==> src/rtl/dt_sched.sv <==
// Emulated-time step scheduler: issues the minimum requested timestep each cycle,
// clamps it to a stop-time breakpoint, and accumulates emulated time.

module dt_sched_lane #(
    parameter int DT_WIDTH = 32
) (
    input  logic                en,
    input  logic [DT_WIDTH-1:0] dt,
    input  logic [DT_WIDTH-1:0] step,
    output logic [DT_WIDTH-1:0] cand,
    output logic                hit
);
    // A disabled requester contributes all-ones, which never lowers the minimum.
    assign cand = en ? dt : '1;
    assign hit  = en && (dt == step);
endmodule

module dt_sched #(
    parameter int N_REQ      = 4,
    parameter int DT_WIDTH   = 32,
    parameter int TIME_WIDTH = 64
) (
    input  logic                      emu_clk,
    input  logic                      emu_rst,
    input  logic [N_REQ*DT_WIDTH-1:0] dt_req,
    input  logic [N_REQ-1:0]          req_en,
    input  logic [DT_WIDTH-1:0]       ext_dt,
    input  logic                      ext_dt_en,
    input  logic                      run_en,
    input  logic                      stop_en,
    input  logic [TIME_WIDTH-1:0]     stop_time,
    input  logic                      clr_time,
    output logic [DT_WIDTH-1:0]       emu_dt,
    output logic [N_REQ-1:0]          grant,
    output logic [TIME_WIDTH-1:0]     emu_time,
    output logic [1:0]                state
);
    localparam logic [1:0] IDLE = 2'd0;
    localparam logic [1:0] RUN  = 2'd1;
    localparam logic [1:0] HALT = 2'd2;

    logic [N_REQ-1:0][DT_WIDTH-1:0] req_v;
    logic [N_REQ-1:0][DT_WIDTH-1:0] cand;
    logic [N_REQ-1:0]               hit;
    logic [DT_WIDTH-1:0]            dt_min;
    logic [DT_WIDTH-1:0]            step;
    logic [DT_WIDTH-1:0]            remain_dt;
    logic [TIME_WIDTH:0]            reach;
    logic                           issue;
    logic                           bp_hit;
    logic                           past_stop;
    logic [1:0]                     nxt;

    assign req_v = dt_req;

    genvar g;
    generate
        for (g = 0; g < N_REQ; g++) begin : g_lane
            dt_sched_lane #(.DT_WIDTH(DT_WIDTH)) u_lane (
                .en   (req_en[g]),
                .dt   (req_v[g]),
                .step (step),
                .cand (cand[g]),
                .hit  (hit[g])
            );
        end
    endgenerate

    always_comb begin
        dt_min = '1;
        if (ext_dt_en && ext_dt < dt_min) dt_min = ext_dt;
        for (int i = 0; i < N_REQ; i++)
            if (cand[i] < dt_min) dt_min = cand[i];
    end

    // One extra bit so the breakpoint compare cannot be fooled by wrap-around.
    assign reach     = {1'b0, emu_time} + (TIME_WIDTH+1)'(dt_min);
    assign bp_hit    = stop_en && (reach >= {1'b0, stop_time});
    assign past_stop = stop_time <= emu_time;
    assign remain_dt = DT_WIDTH'(stop_time - emu_time);

    // Steps are only issued from RUN while run is still requested; the edge
    // leaving IDLE issues nothing, so the first step appears one cycle later.
    assign issue = (state == RUN) && run_en;

    always_comb begin
        step = '0;
        if (issue) begin
            if (!bp_hit)        step = dt_min;
            else if (!past_stop) step = remain_dt;
        end
    end

    always_comb begin
        nxt = state;
        case (state)
            IDLE: if (run_en && !(stop_en && past_stop)) nxt = RUN;
            RUN: begin
                if (!run_en)     nxt = IDLE;
                else if (bp_hit) nxt = HALT;
            end
            HALT: if (!run_en) nxt = IDLE;
            default: nxt = IDLE;
        endcase
    end

    always_ff @(posedge emu_clk or posedge emu_rst) begin
        if (emu_rst) begin
            state    <= IDLE;
            emu_dt   <= '0;
            grant    <= '0;
            emu_time <= '0;
        end else begin
            state  <= nxt;
            emu_dt <= step;
            grant  <= issue ? hit : '0;
            if (state != RUN && clr_time) emu_time <= '0;
            else                          emu_time <= emu_time + TIME_WIDTH'(step);
        end
    end
endmodule

==> config.mk <==
export PLATFORM = ihp-sg13g2
export DESIGN_NAME = dt_sched
export DESIGN_NICKNAME = d
export VERILOG_FILES = /design/src/rtl/dt_sched.sv
export SDC_FILE = /design/constraint.sdc
export NUM_CORES = 1
export LEC_CHECK = 0
export BUFFER_PORTS_ARGS = -buffer_cell sg13g2_buf_2
export CAP_MARGIN = 20
export CORE_ASPECT_RATIO = 1.75
export CORE_MARGIN = 25
export CORE_UTILIZATION = 30
export DETAILED_ROUTE_END_ITERATION = 7
export GPL_ROUTABILITY_DRIVEN = 0
export GPL_TIMING_DRIVEN = 0
export PLACE_DENSITY_LB_ADDON = 0.08
export SYNTH_ARGS = -nofsm -noshare
export SYNTH_HDL_FRONTEND = slang
export SYNTH_SLANG_ARGS = --single-unit
==> constraint.sdc <==
create_clock -name emu_clk -period 19 [get_ports emu_clk]
set_input_delay 2.85 -clock emu_clk [delete_from_list [all_inputs] [get_ports emu_clk]]
set_output_delay 2.85 -clock emu_clk [all_outputs]
set_load 0.01 [all_outputs]
==> out/qor.csv, run 1 <==
metric,value,unit
status,"complete, but fails checks",
violations,max-fanout violations,
port_buffers,179,
wl_metal2,113,mm
crit_path_frequent_cell,buf_4,
r2r_setup_slack,8.67,ns
drv_fanout,1,
nWellTaps,0,
cp_slowest_stage_delay,0.36,ns
crit_arrival,18.33,ns
nFillCells,11500,
wire_per_inst,48.9,um
r2r_end,emu_time[55],
avgViaCountPerCell,7.42,
die_area,207000,sq um
avgSynthCellArea,10.8,sq um
vdd_drop_max,0.00146,V
wl_metal3,80.7,mm
clock_path_buffers,2,
setup_ws,0.790,ns
ys_ff_latch,102,
postLayoutCellArea,52800,sq um
cts_tree,done,
p_leak,6.86,uW
rsz0062_at_grt,no,
drt-total-wl,240,mm
dr.pass1.iters,5,
slew_viol_final,0,
area_growth,8.53,%
h-tree-depth,4,
place_hpwl,214,mm
crit_fanout,8,
drive_gt1_share,11.3,%
drt-initial-drc-count,4121,
dieHeight,583,um
rr_worst_depth,70,
path_clk_slew,0.03,ns
numClockSinks,102,
synth.net_count,4729,
p_per_area,45.6,nW/um^2
syn_inst,4495,
min_to,emu_time[37],
drv_cap,0,
setup_violations,0,
synth_area_leaders,"dfrbpq_1, xnor2_1, o21ai_1, nor2_1, a21oi_1",
root_buffer,buf_16,
track_usage,14.7,%
cts_buffers,17,
synthFlopType,dfrbpq_1,
fin_skew,0.0327,ns
cts-hold-fix-buffers,0,
min_from,emu_time[37],
grt_pass1_wl,317,mm
core,161000,sq um
seq_area_frac_synth,10.3,%
finalNetCount,5143,
relSlewSlack,65.8,%
wl_metal4,47.0,mm
crit_start,ext_dt[19],
die_w,354,um
fmax,54.9,MHz
num_rows,140,
hold_depth,3,
startpoint_type,input pin,
overflow,0,
drc,0,
regArea,5000,sq um
grt_max_degree,17,
slowest_stage,nand4_1,
cp.required,19.12,ns
insertion_delay,0.26,ns
layout_min_cycle_time,18.21,ns
finalHoldViolCount,0,
antenna_found_initial,3,
synth_top_area_share,10.3,%
dpl_worst_slack,-1.75,ns
grt_pass1_vias,33100,
drtAntennaViolNets,0,
period_share,95.8,%
place_area,51800,sq um
yosys_warnings,1,
max_slew.worst_pin.slew,0.857,ns
start_util,30.3,%
multi_input_area,36000,sq um
crit_path_end_kind,register,
syn-cell-area,48700,sq um
num_vias,36500,
yosys.area.top_type,dfrbpq_1,
postLayoutCoreUtil,32.8,%
path_class,input pin to register,
fin_tns_setup,0,ns
hold_path.class,register to register,
ios,336,
synth_cell_types,41,
worstReg2RegStart,emu_time[0],
p_total,2410,uW
## critical path, delay by kind of cell
kind / cells / cell delay [ns]
muxes: 1 / 0.17
and+or+nand+nor: 28 / 4.40
AOI/OAI and AO/OA: 31 / 4.56
buffers and inverters: 45 / 6.25
## synth_stat cells, types with 3 or more instances
cell type and instances:
buf_8 64, a21o_1 97, nand3b_1 28, xnor2_1 276
mux2_1 94, nor4_2 15, a221oi_1 121, or4_1 32
nand2_2 8, nor2_2 3, or3_1 31, buf_4 81
nor3_1 126, and4_1 38, buf_2 104, nand2_1 427
nor4_1 77, and3_1 38, a21oi_1 343, inv_1 214
nor2b_1 71, or2_1 68, buf_1 379, a22oi_1 125
nand3_1 178, a21oi_2 18, inv_2 7, nor3_2 6
nand2b_1 171, dfrbpq_1 102, o21ai_1 406, nand4_1 119
and2_1 65, nor2_1 477, xor2_1 77
## cells by family after synthesis
| group | after synthesis | synth area share (%) |
|---|---|---|
| XOR/XNOR | 353 | 10.5 |
| AND/OR/NAND/NOR | 1981 | 36.4 |
| flip-flops | 102 | 10.3 |
| buffers and inverters | 853 | 15.8 |
| AO/OA/AOI/OAI | 1111 | 23.5 |
| multiplexers | 95 | 3.55 |
## metal layers
layer	GRT usage (%)	part of all wire [%]	up-vias
Metal1	-	-	16300
Metal2	37.4	47	17600
Metal3	17.2	34	2525
Metal4	7.10	20	63
Metal5	0	0.091	-
## sequential cells by signal, indices dropped and copies added (netlist names)
| name | flops |
|---|---|
| state | 2 |
| emu_dt | 32 |
| grant | 4 |
| emu_time | 64 |
## per-stage QoR
| step | std cells | hold slack, ns |
|---|---|---|
| 2_1_floorplan | 4495 | 0.364 |
| 5_1_grt | 4917 | 0.400 |
| 3_5_place_dp | 4882 | 0.363 |
| 6_report | 4918 | 0.372 |
| 4_1_cts | 4913 | 0.376 |
| 3_3_place_gp | 4674 | 0.375 |
## power breakdown
part | internal (uW) | switching [uW]
registers | 342 | 12.1
logic | 684 | 1150
clock network | 131 | 81.3
## worst max path at each step
stage | depth (start not counted) | slack, ns | to
2_1_floorplan | 91 | 6.76 | emu_time[55]
3_3_place_gp | 83 | 1.66 | emu_time[55]
3_5_place_dp | 100 | -1.75 | emu_time[55]
4_1_cts | 104 | 0.08 | emu_time[55]
5_1_grt | 105 | 0.02 | emu_time[55]
6_report | 105 | 0.79 | emu_time[55]
## timing repair
item | CTS | global route
setup endpoints to repair | 41 | 37
setup buffers | 4 | 4
gates resized for setup | 13 | 26
pin swaps | 6 | 6
## cells in the final DEF, fill, tap and decap left out, types with 68 or more instances in the layout
cell	Yosys	final
nand3_1	178	178
nand2b_1	171	171
o21ai_1	406	406
nor2_1	477	477
buf_4	81	84
nand4_1	119	119
buf_2	104	319
a21o_1	97	97
xor2_1	77	77
dfrbpq_1	102	102
or2_1	68	68
nor2b_1	71	70
a22oi_1	125	125
inv_1	214	224
xnor2_1	276	276
nor3_1	126	125
mux2_1	94	94
nand2_1	427	426
a21oi_1	343	343
buf_1	379	555
a221oi_1	121	121
nor4_1	77	76
## cell type report
class	instances	area share, %
antenna	1	0.0103
buffer	630	12.3
clock buffer	17	1.46
clock inverter	10	0.103
inverter	223	2.34
multi-input combinational	3540	68.1
sequential	102	9.46
timing repair buffer	395	6.24
Power figures use the tool's default switching activity.
==> run 2, diff against run 1 <==
- ABC_AREA: not set -> 1
==> out/qor.csv, run 2 <==
metric,value,unit
fin_cells,3798,
yosys_warnings,1,
yosys.area.top_type,dfrbpq_1,
synthFlopType,dfrbpq_1,
p_per_area,45.2,nW/um^2
port_buffers,327,
wl_metal2,71.8,mm
dr.pass1.iters,5,
die_w,299,um
drv_cap,0,
track_usage,12.6,%
avgViaCountPerCell,6.29,
root_buffer,buf_16,
drt-total-wl,143,mm
avgSynthCellArea,9.70,sq um
overflow,0,
wl_metal4,17.3,mm
setup_violations,0,
place_inst,3746,
vdd_drop_max,0.00143,V
p_leak,4.40,uW
status,"complete, but fails checks",
cp.required,19.12,ns
synth_cell_types,40,
finalNetCount,4022,
yosysMostFrequentCell,nand2_1,
drtAntennaViolNets,0,
fin_skew,0.0185,ns
path_clk_slew,0.03,ns
crit_family,simple AND/OR/NAND/NOR gates,
layout_min_cycle_time,17.86,ns
wl_metal3,54.3,mm
crit_path_frequent_cell,nand2_2,
wire_per_inst,37.8,um
fmax,56.0,MHz
final_cell_mix,"nand2_1, nor2_1, inv_1",
cts_buffers,17,
top_regs,"emu_time x64, emu_dt x32, grant x4",
dieHeight,485,um
synthTopCellsByCount,"nand2_1, nor2_1, inv_1, o21ai_1, a21oi_1",
period_share,94.0,%
relSlewSlack,79.9,%
nWellTaps,0,
insertion_delay,0.25,ns
largest_reg_flops,64,
grt_max_degree,17,
die_area,145000,sq um
finalHoldViolCount,0,
ys_ff_latch,102,
drv_fanout,1,
core,107000,sq um
antenna_found_initial,3,
crit_path_end_kind,register,
area_growth,14.6,%
whs,0.327,ns
num_rows,114,
registers.top_by_ff_count,emu_time,
num_vias,23900,
hold_path.class,register to register,
cp_slowest_stage_delay,0.28,ns
synth_area_leaders,"dfrbpq_1, nand2_1, nor2_1, inv_1, o21ai_1",
cts_tree,done,
grt_pass1_vias,21700,
place_hpwl,127,mm
syn-cell-area,32500,sq um
max_slew.worst_pin.slew,0.504,ns
path_class,input pin to register,
crit_arrival,17.98,ns
slowest_stage,a21oi_2,
numClockSinks,102,
ios,336,
drc,0,
violations,max-fanout violations,
startpoint_type,input pin,
cp_num_buf_inv,48,
clock_path_buffers,2,
synth.net_count,3582,
crit_fanout,8,
final_common_cell,nand2_1,
drive_gt1_share,16.7,%
h-tree-depth,4,
nFillCells,7809,
drt-initial-drc-count,2532,
grt_pass1_wl,192,mm
seq_area_frac_synth,15.4,%
synth_top_area_share,15.4,%
postLayoutCoreUtil,34.8,%
slew_viol_final,0,
syn_inst,3348,
start_util,30.4,%
fin_tns_setup,0,ns
## run 2: changes by cell type after synthesis, moves of 74 or more
cell | previous run | this run
buf_1 | 379 | 47
mux2_1 | 94 | 0
o21ai_1 | 406 | 215
nor2_1 | 477 | 641
a221oi_1 | 121 | 19
nand2_1 | 427 | 661
a21oi_1 | 343 | 172
inv_1 | 214 | 506
buf_2 | 104 | 16
xnor2_1 | 276 | 76
a21o_1 | 97 | 23
## run 2: logic make-up (layout without fill, tap and decap cells)
logic type,Yosys count,in the layout,share of synthesized area [%]
AO/OA/AOI/OAI,533,533,16.2
XOR/XNOR,101,101,4.51
buffers and inverters,647,1095,14.4
flip-flops,102,102,15.4
other,0,2,0
AND/OR/NAND/NOR,1965,1965,49.5
## run 2: per-stage QoR
stage	setup WS [ns]	area (sq um)	total power [uW]
4_1_cts	0.000123	36900	1680
3_3_place_gp	1.88	35400	1440
6_report	1.14	37200	1680
5_1_grt	-0.0322	37200	1830
3_5_place_dp	-3.05	36000	1460
2_1_floorplan	6.79	32500	1100
## run 2: power by group
group          internal (uW)  switching [uW]  total, uW
clock                    131            85.0        220
sequential               350            25.4        375
combinational            388             698       1090
total                    869             809       1680
## run 2: layout make-up
cell class | instances | area, sq um | area share [%]
clock inverter | 10 | 54.4 | 0.146
antenna | 2 | 10.9 | 0.0293
buffer | 111 | 1680 | 4.52
sequential | 102 | 5000 | 13.4
inverter | 529 | 2980 | 8.02
clock buffer | 17 | 771 | 2.07
multi-input combinational | 2599 | 22900 | 61.5
timing repair buffer | 428 | 3840 | 10.3
## run 2: path summary, 6_finish.rpt
path	from	end	slack, ns	cells after the start
max	ext_dt[2]	emu_time[58]	1.14	140
min	emu_time[43]	emu_time[43]	0.33	2
max reg2reg	emu_time[0]	emu_time[58]	11.63	78
min reg2reg	emu_time[43]	emu_time[43]	0.33	2
max in group asynchronous	emu_rst	emu_dt[0]	14.54	7
min in group asynchronous	emu_rst	emu_dt[26]	3.33	3
## run 2: what timing repair did
action                     4_1_cts  5_1_grt
pin swaps                        4       11
resized for setup               44       27
hold buffers                     0        0
setup endpoints to repair       88       52
gates cloned                     0        0
setup buffers                    8       22
## run 2: tightest hold or removal path, cell delays in order, from the launching register on
cell and delay [ns]:
dfrbpq_1 0.21, inv_4 0.03, a21oi_1 0.05
## run 2: routing by layer
metal | part of all wire (%) | global-route usage, % | vias up
Metal1 | - | - | 11600
Metal2 | 50 | 32.8 | 11100
Metal3 | 38 | 16.9 | 1199
Metal4 | 12 | 2.73 | 23
Metal5 | 0.062 | 0 | -
==> run 3, diff against run 2 <==
- CELL_PAD_IN_SITES_DETAIL_PLACEMENT: not set -> 0
- CELL_PAD_IN_SITES_GLOBAL_PLACEMENT: not set -> 1
==> out/qor.csv, run 3 (synthesis results as in run 2) <==
metric,value,unit
drv_cap,0,
max_slew.worst_pin.slew,0.464,ns
p_per_area,45.5,nW/um^2
period_share,92.7,%
power.internal,868,uW
crit_path_frequent_cell,nand2_2,
combPwrFrac,64.7,%
dieHeight,485,um
cp.required,19.11,ns
crit_fanout,8,
grt_max_degree,17,
violations,max-fanout violations,
final_cell_mix,"nand2_1, nor2_1, inv_1",
drc,0,
setup_violations,0,
die_area,145000,sq um
grtUsagemetal3,17.1,%
insertion_delay,0.25,ns
registers.top_by_ff_count,emu_time,
seq_power_share,22.3,%
track_usage,12.6,%
drt-total-wl,143,mm
start_util,30.4,%
antenna_found_initial,2,
finalNetCount,4015,
cts_tree,done,
startpoint_type,input pin,
grtUsagemetal4,3.19,%
final_common_cell,nand2_1,
vdd_drop_max,0.00456,V
hold_path.class,register to register,
grt_pass1_vias,22400,
drtAntennaViolNets,0,
num_rows,114,
top_regs,"emu_time x64, emu_dt x32, grant x4",
dr.pass1.iters,7,
switching_share,48.3,%
multi_input_area,22800,sq um
num_vias,24000,
port_buffers,327,
place_hpwl,127,mm
relSlewSlack,81.5,%
cp_slowest_stage_delay,0.31,ns
dpl_worst_slack,-2.47,ns
crit_arrival,17.73,ns
clock_path_buffers,2,
overflow,0,
gr-max-usage-layer,Metal2,
fmax,56.8,MHz
rsz0062_at_grt,no,
area_growth,14.3,%
setup_ws,1.38,ns
clockPowerShare,12.9,%
path_clk_slew,0.03,ns
cts_buffers,17,
finalHoldViolCount,0,
root_buffer,buf_16,
drive_gt1_share,16.3,%
h-tree-depth,4,
numClockSinks,102,
avgViaCountPerCell,6.33,
drt-initial-drc-count,1998,
postLayoutCoreUtil,34.7,%
switchingPower,815,uW
grt_pass1_wl,193,mm
wire_per_inst,37.8,um
p_leak,4.42,uW
regArea,5000,sq um
slew_viol_final,0,
cts-hold-fix-buffers,0,
nWellTaps,0,
die_w,299,um
core,107000,sq um
ios,336,
status,"complete, but fails checks",
fin_skew,0.0213,ns
crit_path_end_kind,register,
path_class,input pin to register,
layout_min_cycle_time,17.62,ns
drv_fanout,1,
globalRoutemetal2Util,32.0,%
nFillCells,7730,
slowest_stage,buf_1,
largest_reg_flops,64,
## run 3: changes by cell type in the layout (fill, tap and decap cells not counted), moves of 2 or more
cell	change
buf_2	-2
inv_1	+2
nand2_2	-6
buf_1	-2
nand2_1	+6
buf_4	-4
## run 3: layer usage
metal   vias to the layer above  routed length (um)
Metal5                        -                 174
Metal1                    11600                   -
Metal3                     1262               55000
Metal2                    11200               71100
Metal4                       23               17100
## run 3: power groups by stage
stage / Combinational, uW / Clock (uW) / Sequential, uW
floorplan: 725 / 0 / 378
global placement: 1060 / 0 / 383
detailed placement: 1080 / 0 / 380
CTS: 1090 / 221 / 378
global route: 1220 / 228 / 381
finish: 1090 / 218 / 377
## run 3: area by class of cell
type | count | area share (%)
antenna | 1 | 0.0147
buffer | 112 | 4.53
timing repair buffer | 420 | 10.2
multi-input combinational | 2599 | 61.6
inverter | 529 | 8.02
clock inverter | 10 | 0.147
clock buffer | 17 | 2.08
sequential | 102 | 13.5
## run 3: worst paths after layout
kind	cells after the start	slack [ns]	end	from
worst max-delay path	127	1.38	emu_time[54]	ext_dt[28]
worst min-delay path	2	0.32	emu_time[43]	emu_time[43]
worst max register to register	73	11.43	emu_time[54]	emu_time[0]
worst min register to register	2	0.32	emu_time[43]	emu_time[43]
max in group asynchronous	9	14.51	emu_dt[0]	emu_rst
min in group asynchronous	4	3.32	state[1]	emu_rst
## run 3: per-stage QoR
| step | setup TNS (ns) | hold WS (ns) | area [sq um] | total power (uW) | cells |
|---|---|---|---|---|---|
| 2_1_floorplan | 0 | 0.318 | 32500 | 1100 | 3348 |
| 3_3_place_gp | 0 | 0.321 | 35400 | 1440 | 3675 |
| 3_5_place_dp | -117.61 | 0.321 | 36000 | 1460 | 3749 |
| 4_1_cts | 0 | 0.329 | 36900 | 1690 | 3779 |
| 5_1_grt | 0 | 0.353 | 37100 | 1830 | 3789 |
| 6_report | 0 | 0.325 | 37100 | 1690 | 3790 |
## run 3: timing repair
item,in CTS,in global routing
setup buffers,6,13
setup endpoints to repair,70,52
resized for setup,26,31
endpoints found under the hold margin,0,0
pin swaps,2,8
## run 3: worst max-delay path, delay by kind of cell
family | cells | cell delay (ns)
compound gates | 13 | 1.86
xor+xnor | 1 | 0.18
simple gates | 73 | 7.89
buf+inv | 40 | 4.88
